`src/rtl/cond_logic_if.sv`:
```
// ALU flag / condition interface between decoder-datapath and cond_logic.
// master drives instruction-side controls; slave returns gated strobes.
interface cond_logic_if;
   logic       En;
   logic [3:0] Cond;
   logic [3:0] ALUFlags;
   logic [1:0] FlagW;
   logic       PCS;
   logic       RegW;
   logic       MemW;
   logic       NoWrite;
   logic       PCSrc;
   logic       RegWrite;
   logic       MemWrite;
   logic       CondEx;
   logic [3:0] Flags;

   modport master (
      output En, Cond, ALUFlags, FlagW,
      output PCS, RegW, MemW, NoWrite,
      input  PCSrc, RegWrite, MemWrite,
      input  CondEx, Flags
   );

   modport slave (
      input  En, Cond, ALUFlags, FlagW,
      input  PCS, RegW, MemW, NoWrite,
      output PCSrc, RegWrite, MemWrite,
      output CondEx, Flags
   );
endinterface

```
`src/rtl/cond_logic.sv`:
```
// NZCV flag register, condition evaluation and write-strobe gating.
// Flag bit order is {N,Z,C,V} throughout.
module cond_logic #(
   parameter logic [3:0] FLAG_RESET = 4'b0000
) (
   input  logic        clk,
   input  logic        reset_n,
   cond_logic_if.slave bus
);

   logic [3:0] flags_q;
   logic [3:0] flags_d;
   logic [1:0] flag_write;
   logic       cond_ex;
   logic       n, z, c, v;

   assign {n, z, c, v} = flags_q;

   always_comb begin
      cond_ex = 1'b1;
      unique case (bus.Cond)
         4'b0000: cond_ex = z;
         4'b0001: cond_ex = ~z;
         4'b0010: cond_ex = c;
         4'b0011: cond_ex = ~c;
         4'b0100: cond_ex = n;
         4'b0101: cond_ex = ~n;
         4'b0110: cond_ex = v;
         4'b0111: cond_ex = ~v;
         4'b1000: cond_ex = c & ~z;
         4'b1001: cond_ex = ~c | z;
         4'b1010: cond_ex = n ~^ v;
         4'b1011: cond_ex = n ^ v;
         4'b1100: cond_ex = ~z & (n ~^ v);
         4'b1101: cond_ex = z | (n ^ v);
         default: cond_ex = 1'b1;
      endcase
   end

   assign flag_write = bus.FlagW & {2{cond_ex}};

   always_comb begin
      flags_d = flags_q;
      if (flag_write[1]) flags_d[3:2] = bus.ALUFlags[3:2];
      if (flag_write[0]) flags_d[1:0] = bus.ALUFlags[1:0];
   end

   always_ff @(posedge clk or negedge reset_n) begin
      if (!reset_n)
         flags_q <= FLAG_RESET;
      else if (bus.En)
         flags_q <= flags_d;
   end

   // Strobes are held low for the whole reset interval, not just at edges.
   assign bus.PCSrc    = reset_n & bus.PCS & cond_ex;
   assign bus.RegWrite = reset_n & bus.RegW & cond_ex & ~bus.NoWrite;
   assign bus.MemWrite = reset_n & bus.MemW & cond_ex;
   assign bus.CondEx   = cond_ex;
   assign bus.Flags    = flags_q;

endmodule
```
`src/flat_wrapper.sv`:
```
// flat-port wrapper written by rule: the top's interface ports become plain ports
module cond_logic_flat 
#(
   parameter logic [3:0] FLAG_RESET = 4'b0000
)
  (clk, reset_n, bus_En, bus_Cond, bus_ALUFlags, bus_FlagW, bus_PCS, bus_RegW, bus_MemW, bus_NoWrite, bus_PCSrc, bus_RegWrite, bus_MemWrite, bus_CondEx, bus_Flags);
  cond_logic_if bus_i ();
  input  logic clk;
  input  logic reset_n;
  input wire logic [$bits(bus_i.En)-1:0] bus_En;
  input wire logic [$bits(bus_i.Cond)-1:0] bus_Cond;
  input wire logic [$bits(bus_i.ALUFlags)-1:0] bus_ALUFlags;
  input wire logic [$bits(bus_i.FlagW)-1:0] bus_FlagW;
  input wire logic [$bits(bus_i.PCS)-1:0] bus_PCS;
  input wire logic [$bits(bus_i.RegW)-1:0] bus_RegW;
  input wire logic [$bits(bus_i.MemW)-1:0] bus_MemW;
  input wire logic [$bits(bus_i.NoWrite)-1:0] bus_NoWrite;
  output wire logic [$bits(bus_i.PCSrc)-1:0] bus_PCSrc;
  output wire logic [$bits(bus_i.RegWrite)-1:0] bus_RegWrite;
  output wire logic [$bits(bus_i.MemWrite)-1:0] bus_MemWrite;
  output wire logic [$bits(bus_i.CondEx)-1:0] bus_CondEx;
  output wire logic [$bits(bus_i.Flags)-1:0] bus_Flags;
  assign bus_i.En = bus_En;
  assign bus_i.Cond = bus_Cond;
  assign bus_i.ALUFlags = bus_ALUFlags;
  assign bus_i.FlagW = bus_FlagW;
  assign bus_i.PCS = bus_PCS;
  assign bus_i.RegW = bus_RegW;
  assign bus_i.MemW = bus_MemW;
  assign bus_i.NoWrite = bus_NoWrite;
  assign bus_PCSrc = bus_i.PCSrc;
  assign bus_RegWrite = bus_i.RegWrite;
  assign bus_MemWrite = bus_i.MemWrite;
  assign bus_CondEx = bus_i.CondEx;
  assign bus_Flags = bus_i.Flags;
  cond_logic #(.FLAG_RESET(FLAG_RESET)) u_core (.clk(clk), .reset_n(reset_n), .bus(bus_i));
endmodule
```
`config.mk`:
```
export PLATFORM = ihp-sg13g2
export DESIGN_NAME = cond_logic_flat
export DESIGN_NICKNAME = d
export VERILOG_FILES = /design/src/rtl/cond_logic_if.sv /design/src/rtl/cond_logic.sv /design/src/flat_wrapper.sv
export SDC_FILE = /design/constraint.sdc
export NUM_CORES = 1
export LEC_CHECK = 0
export ABC_CLOCK_PERIOD_IN_PS = 2300
export BUFFER_PORTS_ARGS = -buffer_cell sg13g2_buf_4
export CAP_MARGIN = 20
export CORE_AREA = 18 18 81 84
export CTS_CLUSTER_DIAMETER = 50
export DETAILED_ROUTE_END_ITERATION = 10
export DIE_AREA = 0 0 99 102
export GPL_TIMING_DRIVEN = 0
export PLACE_DENSITY = 0.41
export SLEW_MARGIN = 40
export SYNTH_ARGS = -nofsm -noshare
export SYNTH_HDL_FRONTEND = slang
export SYNTH_SLANG_ARGS = --single-unit
```
`constraint.sdc`:
```
create_clock -name clk -period 2.3 [get_ports clk]
set_input_delay 0.23 -clock clk [delete_from_list [all_inputs] [get_ports clk]]
set_output_delay 0.23 -clock clk [all_outputs]
set_load 0.005 [all_outputs]
```
=== Word level (Yosys, flattened, before mapping) ===
Index checks and enable logic that the tools add are counted.

* Flip-flop bits (word level): 4
* Bits in latches: 0
* RAM bits: 0
* ROM bits: 0
* Input port bits: 17
* Output and inout bits: 8
* Logic and storage cells: 38
* Memories: 0

* $add $sub $neg: 0
* Multiply operators: 0
* Divide/modulo/power cells: 0
* $lt $le $gt $ge: 0
* Equal/unequal tests: 13
* Shift operators: 0
* Mux-type cells: 1
* Bitwise operators: 19
* Reductions and logical operators: 3

{| class="wikitable"
|+ Operators with widths
! kind !! count
|-
| $eq 4x4->1 const B || 6
|-
| $eq 4x3->1 const B || 4
|-
| $pmux 1 s14 || 1
|-
| $and 1x1->1 || 9
|-
| $eq 4x2->1 const B || 2
|-
| $not 1->1 || 5
|-
| $eq 4x1->1 const B || 1
|-
| $logic_not 4->1 || 1
|-
| $reduce_and 2->1 || 2
|-
| $and 2x2->2 || 1
|-
| $or 1x1->1 || 2
|-
| $xnor 1x1->1 || 1
|-
| $xor 1x1->1 || 1
|}

=== Logic depth before layout (Yosys ltp) ===
Gate-level depths: netlist (run 1).

* Depth after elaboration: 5
* Mapped depth: 8
* Depth with buffers taken out: 7

=== Worst setup path before layout (run 1) ===
Ideal clock, no wire load.

* Path type: register to output
* Start point: register u_core.flags_q[2], in the netlist u_core.bus.Flags[2]
* End point: output port bus_MemWrite
* Data arrival time: 1052 ps
* Data required time: 2070 ps
* Setup slack: 1018 ps
* Cell stages (with the launch flop): 9
* Buffers on the path: 1
* Path through: dfrbpq_1 > nor2b_2 > nand2_1 > a221oi_1 > o21ai_1 > and2_1 > buf_8 > inv_8 > and3_1

* Word-level cells in the longest chain between the ends: 4
* Elaborated cells between the ends (all ways): 7
* Classes of those cells: 1 x mux; 6 x bitwise

{| class="wikitable"
|+ Ends and longest elaborated chain
! what !! line !! RTL
|-
| start, declared || cond_logic.sv:11 || <nowiki>logic [3:0] flags_q;</nowiki>
|-
| start signal, assigned || cond_logic.sv:52 || <nowiki>flags_q <= flags_d;</nowiki>
|-
| $not 1->1 || cond_logic.sv:23, cond_logic.sv:30, cond_logic.sv:34 ||
|-
| $and 1x1->1, on equally long branches || cond_logic.sv:34, cond_logic.sv:30 ||
|-
| $pmux 1 s14 (*) || cond_logic.sv:21 || <nowiki>unique case (bus.Cond)</nowiki>
|-
| named net bus_CondEx || flat_wrapper.sv:21 || <nowiki>output wire logic [$bits(bus_i.CondEx)-1:0] bus_CondEx;</nowiki>
|-
| $and 1x1->1 (*) || cond_logic.sv:58 || <nowiki>assign bus.MemWrite = reset_n & bus.MemW & cond_ex;</nowiki>
|-
| end, declared || flat_wrapper.sv:20 || <nowiki>output wire logic [$bits(bus_i.MemWrite)-1:0] bus_MemWrite;</nowiki>
|}

The timed path passes the listed nets; every way through them passes the cells marked *.

=== Worst setup path after layout (run 1) ===
* Start point: register u_core.flags_q[2], in the netlist u_core.bus.Flags[2]
* End point: output port bus_RegWrite

* Word-level cells in the longest chain between the ends: 5
* Elaborated cells between the ends (all ways): 8
* Classes of those cells: 1 x mux; 7 x bitwise

{| class="wikitable"
|+ Ends and longest elaborated chain
! what !! line !! RTL
|-
| $not 1->1 || cond_logic.sv:23, cond_logic.sv:30, cond_logic.sv:34 ||
|-
| $and 1x1->1, on equally long branches || cond_logic.sv:34, cond_logic.sv:30 ||
|-
| $pmux 1 s14 (*) || cond_logic.sv:21 ||
|-
| $and 1x1->1 (*) (2 in a row) || cond_logic.sv:57 || <nowiki>assign bus.RegWrite = reset_n & bus.RegW & cond_ex & ~bus.NoWrite;</nowiki>
|-
| end, declared || flat_wrapper.sv:19 || <nowiki>output wire logic [$bits(bus_i.RegWrite)-1:0] bus_RegWrite;</nowiki>
|}

Every way passes the cells marked *; elsewhere a longest branch is shown, timed or not.

==> flow_summary.toml, run 1 <==
[cells_and_area]
multi_input_area_um2 = 486.3
layout.nets = 104
area_delta_synth_final_pct = 50.37
final_layout_size_suffix_gt1_share_pct = 35.29
diodes = 0
regArea_um2 = 196.0
n_fill_cell = 291
fin_area_um2 = 1121
largest_reg_flops = 4

[placed_design]
portBuffers = 24
dpl_cell_area_um2 = 1094
place_congestion = 0.5431
hpwl_um = 1761
pre_cts_ws_ns = 0.7459

[drt]
wl_metal3_um = 1133
viasPerCell = 5.847
routedWlPerCell_um = 24.54
drt_wl_total_um = 2086
num_vias = 497
postRouteAntennaNets = 0
wl_metal2_um = 920
dr_wl_metal4_um = 25
first_iter_violations = 24
first_pass_iters = 5
drc = 0

[worst_setup_path]
crit_type = "flop to output pin"
path_cells = "nor2b_2 > o21ai_1 > a221oi_1 > o21ai_1 > and2_1 > buf_8 > nor3_1 > buf_4"
required_ns = 2.07
worstPathBufferInverterCount = 2
worstRegToRegCells = 7
timing.rr.start = "u_core.bus.Flags[2]"
cp_common_cell = "o21ai_1"
startpoint = "u_core.bus.Flags[2]"
rrSetupSlack_ns = 0.98
arrival_ns = 1.45
worstSetupPathDepth = 8
worst_setup_path_start_kind = "flop"
critPathSlowestCell = "dfrbpq_1"
critPathTopFamily = "simple AND/OR/NAND/NOR gates"
path_max_fanout = 8
max_stage_delay_ns = 0.26
end_kind = "output pin"

[power]
powerDensity_nw_per_um2 = 357.4
p_total_mw = 0.4008
intPower_mw = 0.2712
p_clk_share_pct = 10.5
p_sw_mw = 0.1294
p_leak_nw = 185.8
pwr-share-seq_pct = 41.6
peakVddDrop_v = 0.002584
swShare_pct = 32.29
p_comb_share_pct = 48.0

[sta]
fmax_mhz = 593.5
setup_viol = 0
rsz0062_at_grt = "false"
fin_crit_sh_pct = 73.26
tightestPinTransition_ns = 0.2435
drv_fanout = 0
hold_viol = 0
tns_ns = 0
slew_headroom_pct = 90.29
drv_slew = 0
min_period_ns = 1.685
worst_slack_ns = 0.6151
skew_ns = 0.001314

[floorplanning]
ios = 25
die_x_um = 99
num_rows = 17
start_util_pct = 18.60
taps = 0
core-area_um2 = 4010
die_height_um = 102
die_area_um2 = 10100

[cts]
htree_levels = 1
cts_tree = "done"
post_cts_resized = 0
cts.path.max_buffers = 2
numCtsBuffers = 3
cts-root-buf = "buf_2"
postCtsSetupBuffers = 0
clk_latency_ns = 0.13
clk_pin_slew_worst_paths_ns = 0.03
hold_buffers = 0
cts.sinks = 4

[global_route]
grt_max_degree = 9
antenna_found_initial = 0
first_global_vias = 563
track_usage_pct = 3.160
grt.overflow.total = 0
grt_pass1_wl_um = 3376

[yosys]
yosys_warnings = 1
synth_area_leader_cell = "dfrbpq_1"
synth_top_cell_area_share_pct = 26.28
avgSynthCellArea_um2 = 12.86
synth_area_leaders = "dfrbpq_1, o21ai_1, and2_1, a22oi_1, nand3_1"
syn_area_um2 = 745.7
seq_area_frac_synth_pct = 26.28
syn_nets = 75
syn_inst = 58
synth_cell_types = 22
ys_ff_latch = 4

[flow_run]
drv_cap = 0

[hold_path]
hp-class = "input port to async pin"

[run_status]
status = "completed"
## layout by cell type, fill, tap and decap left out
cell	instances
and2_1	6
and3_1	2
nand2b_1	1
buf_4	24
nand3b_1	1
nor2b_2	1
o21ai_1	7
dfrbpq_1	4
xnor2_1	2
nor2_1	3
nand3_1	5
nor4_1	1
mux2_1	1
or4_1	1
a221oi_1	2
a22oi_1	5
nand2_1	4
nor2b_1	3
inv_1	4
buf_8	1
nor3_1	2
inv_8	1
nand4_1	1
buf_2	3
## kinds of logic (layout without fill, tap and decap cells)
family	Yosys count	after routing	synth area share, %
AOI/OAI and AO/OA	14	14	19.69
and+or+nand+nor	31	31	39.18
buffers and inverters	6	33	8.518
muxes	1	1	2.434
DFF	4	4	26.28
xor gates and xnor gates	2	2	3.894
## path summary, 6_finish.rpt
check,end
setup / recovery,bus_RegWrite
hold / removal,u_core.bus.Flags[0]
setup reg to reg,u_core.bus.Flags[3]
hold reg to reg,u_core.bus.Flags[1]
max in group asynchronous,u_core.bus.Flags[3]
min in group clk,u_core.bus.Flags[2]
## power groups by stage
stage,clock [mW],combinational [mW],sequential (mW)
2_1_floorplan,0,0.109,0.157
3_3_place_gp,0,0.195,0.170
3_5_place_dp,0,0.193,0.168
4_1_cts,0.0432,0.194,0.168
5_1_grt,0.0475,0.213,0.173
6_report,0.0420,0.192,0.167
## per-layer routing
metal | GRT usage (%) | vias up | part of all wire (%)
Metal1 | - | 267 | -
Metal3 | 5.611 | 12 | 54
Metal4 | 0 | 2 | 1.2
Metal2 | 7.146 | 216 | 44
Metal5 | 0 | - | 0.34
## worst register-to-register path: cells and delay by family, from the launching register on
family	cells	stage delay, ns
flip-flops	1	0.26
buffers and inverters	1	0.09
AND/OR/NAND/NOR	2	0.31
AO/OA/AOI/OAI	4	0.53
## per-stage QoR
stage          std cells  util [%]  hold WS, ns
2_1_floorplan         58         -       0.3270
3_3_place_gp          82     27.29       0.4346
3_5_place_dp          82     27.29       0.4201
4_1_cts               85     27.96       0.2899
5_1_grt               85     27.96       0.2846
6_report              85     27.96       0.2895
## cell type report
class	count	share of cell area, %
inverters	5	3.560
flip-flops and latches	4	17.48
repair buffers	24	31.07
multi-input cells	48	43.37
clock buffers	3	2.427
plain buffers	1	2.104
## cell usage after synthesis (all sizes together)
| master | number |
|---|---|
| o21ai | 7 |
| and2 | 6 |
| a22oi | 5 |
| inv | 5 |
| nand3 | 5 |
| dfrbpq | 4 |
| nand2 | 4 |
| nor2b | 4 |
| nor2 | 3 |
| a221oi | 2 |
| and3 | 2 |
| nor3 | 2 |
| xnor2 | 2 |
| buf | 1 |
| mux2 | 1 |
| nand2b | 1 |
| nand3b | 1 |
| nand4 | 1 |
| nor4 | 1 |
| or4 | 1 |
No activity file was read; power rests on OpenSTA's default activity.
==> run 2, diff against run 1 <==
--- a/config.mk
+++ b/config.mk
@@ -5,7 +5,8 @@
 export SDC_FILE = /design/constraint.sdc
 export NUM_CORES = 1
 export LEC_CHECK = 0
-export ABC_CLOCK_PERIOD_IN_PS = 2300
+export ABC_AREA = 1
+export ABC_CLOCK_PERIOD_IN_PS = 1400
 export BUFFER_PORTS_ARGS = -buffer_cell sg13g2_buf_4
 export CAP_MARGIN = 20
 export CORE_AREA = 18 18 81 84
@@ -13,7 +14,7 @@
 export DETAILED_ROUTE_END_ITERATION = 10
 export DIE_AREA = 0 0 99 102
 export GPL_TIMING_DRIVEN = 0
-export PLACE_DENSITY = 0.41
+export PLACE_DENSITY = 0.4
 export SLEW_MARGIN = 40
 export SYNTH_ARGS = -nofsm -noshare
 export SYNTH_HDL_FRONTEND = slang
==> constraint.sdc (replaced) <==
create_clock -name clk -period 1.4 [get_ports clk]
set_input_delay 0.14 -clock clk [delete_from_list [all_inputs] [get_ports clk]]
set_output_delay 0.14 -clock clk [all_outputs]
set_load 0.005 [all_outputs]
==> run 2 against run 1 <==
  * Setup slack worse by 0.45 ns
  * Global-route usage fell by 0.26 points
  * Routed wire length is 10% lower
  * Via count is 11% lower
  * Clock power is 62% higher
  * Flip-flop and latch count stayed put
  * Critical endpoint unchanged
==> flow_summary.toml, run 2 <==
[placed_design]
portBuffers = 24
place_congestion = 0.5574
pre_cts_ws_ns = 0.1609
hpwl_um = 1629

[sta]
min_period_ns = 1.236
hold_viol = 0
rsz0062_at_grt = "false"
worst_slack_ns = 0.1644
setup_viol = 0
tns_ns = 0
fin_crit_sh_pct = 88.25
whs_ns = 0.1790
slew_headroom_pct = 95.96
drv_slew = 0
fmax_mhz = 809.4
skew_ns = 0.001845
tightestPinTransition_ns = 0.1013
drv_fanout = 0

[cts]
cts.sinks = 4
numCtsBuffers = 3
htree_levels = 1
clk_pin_slew_worst_paths_ns = 0.03
cts-root-buf = "buf_2"
hold_buffers = 0
cts_tree = "done"
cts.path.max_buffers = 2
clk_latency_ns = 0.13

[worst_setup_path]
worst_setup_path_start_kind = "flop"
rrSetupSlack_ns = 0.28
crit_type = "flop to output pin"
arrival_ns = 1.10
required_ns = 1.26
critPathSlowestCell = "dfrbpq_2"
path_max_fanout = 6
max_stage_delay_ns = 0.22
cp_common_cell = "nand2_1"
path_cells = "xor2_1 > nand2_1 > nand2_1 > nand2_1 > nand3_1 > nand2_1 > nand2_2 > nand2_2 > nor3_1 > buf_4"
end_kind = "output pin"
critPathTopFamily = "simple AND/OR/NAND/NOR gates"
worstPathBufferInverterCount = 1

[yosys]
syn_nets = 78
synth_top_cell_area_share_pct = 29.83
ys_ff_latch = 4
seq_area_frac_synth_pct = 29.83
synth_cell_types = 12
syn_inst = 61
synth_area_leader_cell = "dfrbpq_1"
synthTopCellsByCount = "nand2_1, nand3_1, inv_1"
yosysMostFrequentCell = "nand2_1"
synthFlopType = "dfrbpq_1"
synth_area_leaders = "dfrbpq_1, nand2_1, nand3_1, inv_1, nand4_1"
yosys_warnings = 1
syn_area_um2 = 656.8
avgSynthCellArea_um2 = 10.77

[cells_and_area]
area_delta_synth_final_pct = 60.50
diodes = 0
final_cell_mix = "nand2_1, buf_4, nand3_1"
final_layout_size_suffix_gt1_share_pct = 36.67
n_fill_cell = 299
layout.nets = 109
final_common_cell = "nand2_1"
largest_reg_flops = 4

[global_route]
grt.overflow.total = 0
grt_max_degree = 9
antenna_found_initial = 0
first_global_vias = 486
grt_pass1_wl_um = 3024
track_usage_pct = 2.899

[floorplanning]
core-area_um2 = 4010
die_area_um2 = 10100
num_rows = 17
ios = 25
taps = 0
start_util_pct = 16.38
die_height_um = 102
die_x_um = 99

[drt]
drt_wl_total_um = 1868
routedWlPerCell_um = 20.76
wl_metal2_um = 895
viasPerCell = 4.922
postRouteAntennaNets = 0
num_vias = 443
dr_wl_metal4_um = 12
wl_metal3_um = 960
first_iter_violations = 31
drc = 0
first_pass_iters = 4

[power]
powerDensity_nw_per_um2 = 440.2
p_leak_nw = 187.8
peakVddDrop_v = 0.009785
p_total_mw = 0.4641

[run_status]
status = "completed"

[hold_path]
hp-class = "input port to flop"

[flow_run]
drv_cap = 0
-- run 2: cell types whose count changed after synthesis, moves of 3 or more --
cell | previous run | this run
nand3_1 | 5 | 9
o21ai_1 | 7 | 0
nand4_1 | 1 | 4
and2_1 | 6 | 0
nor2_1 | 3 | 0
nand2_1 | 4 | 26
inv_1 | 4 | 8
a22oi_1 | 5 | 0
-- run 2: repair_timing --
item,CTS,global route
gates resized for setup,0,3
endpoints found under the setup margin,0,3
endpoints found under the hold margin,0,0
setup buffers,0,2
-- run 2: worst paths after layout --
kind	startpoint	endpoint	cells after the start
min reg2reg	u_core.bus.Flags[3]	u_core.bus.Flags[3]	2
max in group asynchronous	reset_n	u_core.bus.Flags[1]	1
min	bus_ALUFlags[2]	u_core.bus.Flags[2]	3
min in group asynchronous	reset_n	u_core.bus.Flags[3]	1
max reg2reg	u_core.bus.Flags[3]	u_core.bus.Flags[1]	11
max	u_core.bus.Flags[3]	bus_RegWrite	10
-- run 2: cell families after synthesis --
group,Yosys count,synth area share (%)
buf+inv,9,8.287
compound gates,2,2.762
simple gates,45,56.91
xor+xnor,1,2.210
flops,4,29.83
-- run 2: report_power, final --
part / internal, mW / switching (mW)
Sequential: 0.197 / 0.0268
Clock: 0.0417 / 0.0264
Combinational: 0.0988 / 0.0730
Total: 0.338 / 0.126
-- run 2: worst register-to-register path, delay by kind of cell (launching register included) --
kind	cells	stage delay (ns)
AND/OR/NAND/NOR	9	0.55
flip-flops	1	0.22
XOR/XNOR	1	0.13
buffers and inverters	1	0.12
-- run 2: layer usage --
| layer | share of wire (%) | GRT usage [%] |
|---|---|---|
| Metal5 | 0 | 0 |
| Metal3 | 51 | 4.794 |
| Metal4 | 0.64 | 0 |
| Metal2 | 48 | 7.005 |
-- run 2: cell type report --
class	instances	area, um2	area share, %
Inverter	9	54.43	5.163
Multi-Input combinational cell	48	410.1	38.90
Timing Repair Buffer	26	362.9	34.42
Clock buffer	3	27.22	2.582
Sequential cell	4	199.6	18.93
-- run 2: stage by stage --
stage / std cells / instance area [um2] / util (%)
final: 90 / 1054 / 26.29
after global routing: 90 / 1054 / 26.29
after CTS: 88 / 1032 / 25.75
after detailed placement: 85 / 1005 / 25.07
after global placement: 85 / 1005 / 25.07
after floorplan: 61 / 656.8 / -
==> run 3, diff against run 2 <==
--- a/config.mk
+++ b/config.mk
@@ -15,6 +15,7 @@
 export DIE_AREA = 0 0 99 102
 export GPL_TIMING_DRIVEN = 0
 export PLACE_DENSITY = 0.4
+export RECOVER_POWER = 25
 export SLEW_MARGIN = 40
 export SYNTH_ARGS = -nofsm -noshare
 export SYNTH_HDL_FRONTEND = slang
==> run 3 against run 2 <==
  * Routed wire length down 0.21%
  * Hold slack about the same
  * Clock skew unchanged
  * Fmax down 0.21%
  * Largest cell class unchanged
==> flow_summary.toml, run 3 (synthesis gave the netlist of run 2 again) <==
[drt]
drt_wl_total_um = 1864
first_pass_iters = 4
routedWlPerCell_um = 20.71
num_vias = 443
first_iter_violations = 31
viasPerCell = 4.922
drc = 0
postRouteAntennaNets = 0

[sta]
min_period_ns = 1.238
hold_viol = 0
tightestPinTransition_ns = 0.1415
rsz0062_at_grt = "false"
worst_slack_ns = 0.1619
skew_ns = 0.001845
drv_fanout = 0
fin_crit_sh_pct = 88.44
whs_ns = 0.1790
drv_slew = 0
setup_viol = 0
fmax_mhz = 807.7
slew_headroom_pct = 94.36
tns_ns = 0

[cts]
clk_latency_ns = 0.13
htree_levels = 1
cts.sinks = 4
numCtsBuffers = 3
cts-root-buf = "buf_2"
cts_tree = "done"
cts.path.max_buffers = 2
hold_buffers = 0
clk_pin_slew_worst_paths_ns = 0.03

[floorplanning]
die_x_um = 99
die_area_um2 = 10100
die_height_um = 102
ios = 25
core-area_um2 = 4010
start_util_pct = 16.38
num_rows = 17
taps = 0

[placed_design]
post-place-cells = 85
hpwl_um = 1629
pre_cts_ws_ns = 0.1609
portBuffers = 24
dpl_cell_area_um2 = 1005
place_congestion = 0.5574

[power]
p_leak_nw = 188.0
powerDensity_nw_per_um2 = 442.2
p_total_mw = 0.4630
peakVddDrop_v = 0.009784

[worst_setup_path]
arrival_ns = 1.10
worst_setup_path_start_kind = "flop"
path_max_fanout = 6
required_ns = 1.26
end_kind = "output pin"
crit_type = "flop to output pin"

[flow_run]
drv_cap = 0

[global_route]
metal3_usage_pct = 4.794
first_global_vias = 486
track_usage_pct = 2.899
grt_max_degree = 9
grt_util_metal2_pct = 7.005
grt_pass1_wl_um = 3024
grt.overflow.total = 0
grt_busiest_layer = "Metal2"
grt_use_metal4_pct = 0
antenna_found_initial = 0

[cells_and_area]
final_layout_size_suffix_gt1_share_pct = 35.56
multi_input_area_um2 = 410.1
final_cell_mix = "nand2_1, buf_4, nand3_1"
n_fill_cell = 300
final_common_cell = "nand2_1"
regArea_um2 = 199.6
fin_area_um2 = 1047
largest_reg_flops = 4
post-route-util_pct = 26.11
diodes = 0
stdcell_count = 90
layout.nets = 109
area_delta_synth_final_pct = 59.39

[run_status]
status = "completed"

[hold_path]
hp-class = "input port to flop"
run 3: worst paths after layout:
kind	end	slack, ns	cells after the start	start
hold / removal	u_core.bus.Flags[2]	0.18	3	bus_ALUFlags[2]
setup / recovery	bus_RegWrite	0.16	10	u_core.bus.Flags[3]
max in group asynchronous	u_core.bus.Flags[1]	1.10	1	reset_n
min in group asynchronous	u_core.bus.Flags[3]	0.28	1	reset_n
setup reg to reg	u_core.bus.Flags[1]	0.29	11	u_core.bus.Flags[3]
hold reg to reg	u_core.bus.Flags[3]	0.33	2	u_core.bus.Flags[3]
run 3: power by group:
part / internal (mW) / switching (mW)
combinational: 0.0979 / 0.0729
sequential: 0.197 / 0.0268
clock: 0.0417 / 0.0264
run 3: area by class of cell:
type                            instances  area share [%]
Clock buffer                            3           2.600
Inverter                                9           5.199
Multi-Input combinational cell         48           39.17
Sequential cell                         4           19.06
Timing Repair Buffer                   26           33.97
run 3: critical path, stage by stage, from the launching register on:
cell and delay [ns]:
dfrbpq_2 0.22, xor2_1 0.13, nand2_1 0.08, nand2_1 0.05
nand2_1 0.05, nand3_1 0.04, nand2_1 0.06, nand2_2 0.06
nand2_2 0.06, nor3_1 0.10, buf_4 0.12
run 3: layer usage:
| metal | up-vias | wire [um] |
|---|---|---|
| Metal1 | 258 | - |
| Metal2 | 183 | 893 |
| Metal3 | 2 | 958 |
| Metal4 | 0 | 12 |
| Metal5 | - | 0 |
run 3: repair_timing:
action | 4_1_cts | 5_1_grt
setup endpoints to repair | 0 | 3
hold endpoints to repair | 0 | 0
setup buffers | 0 | 2
resized for setup | 0 | 3
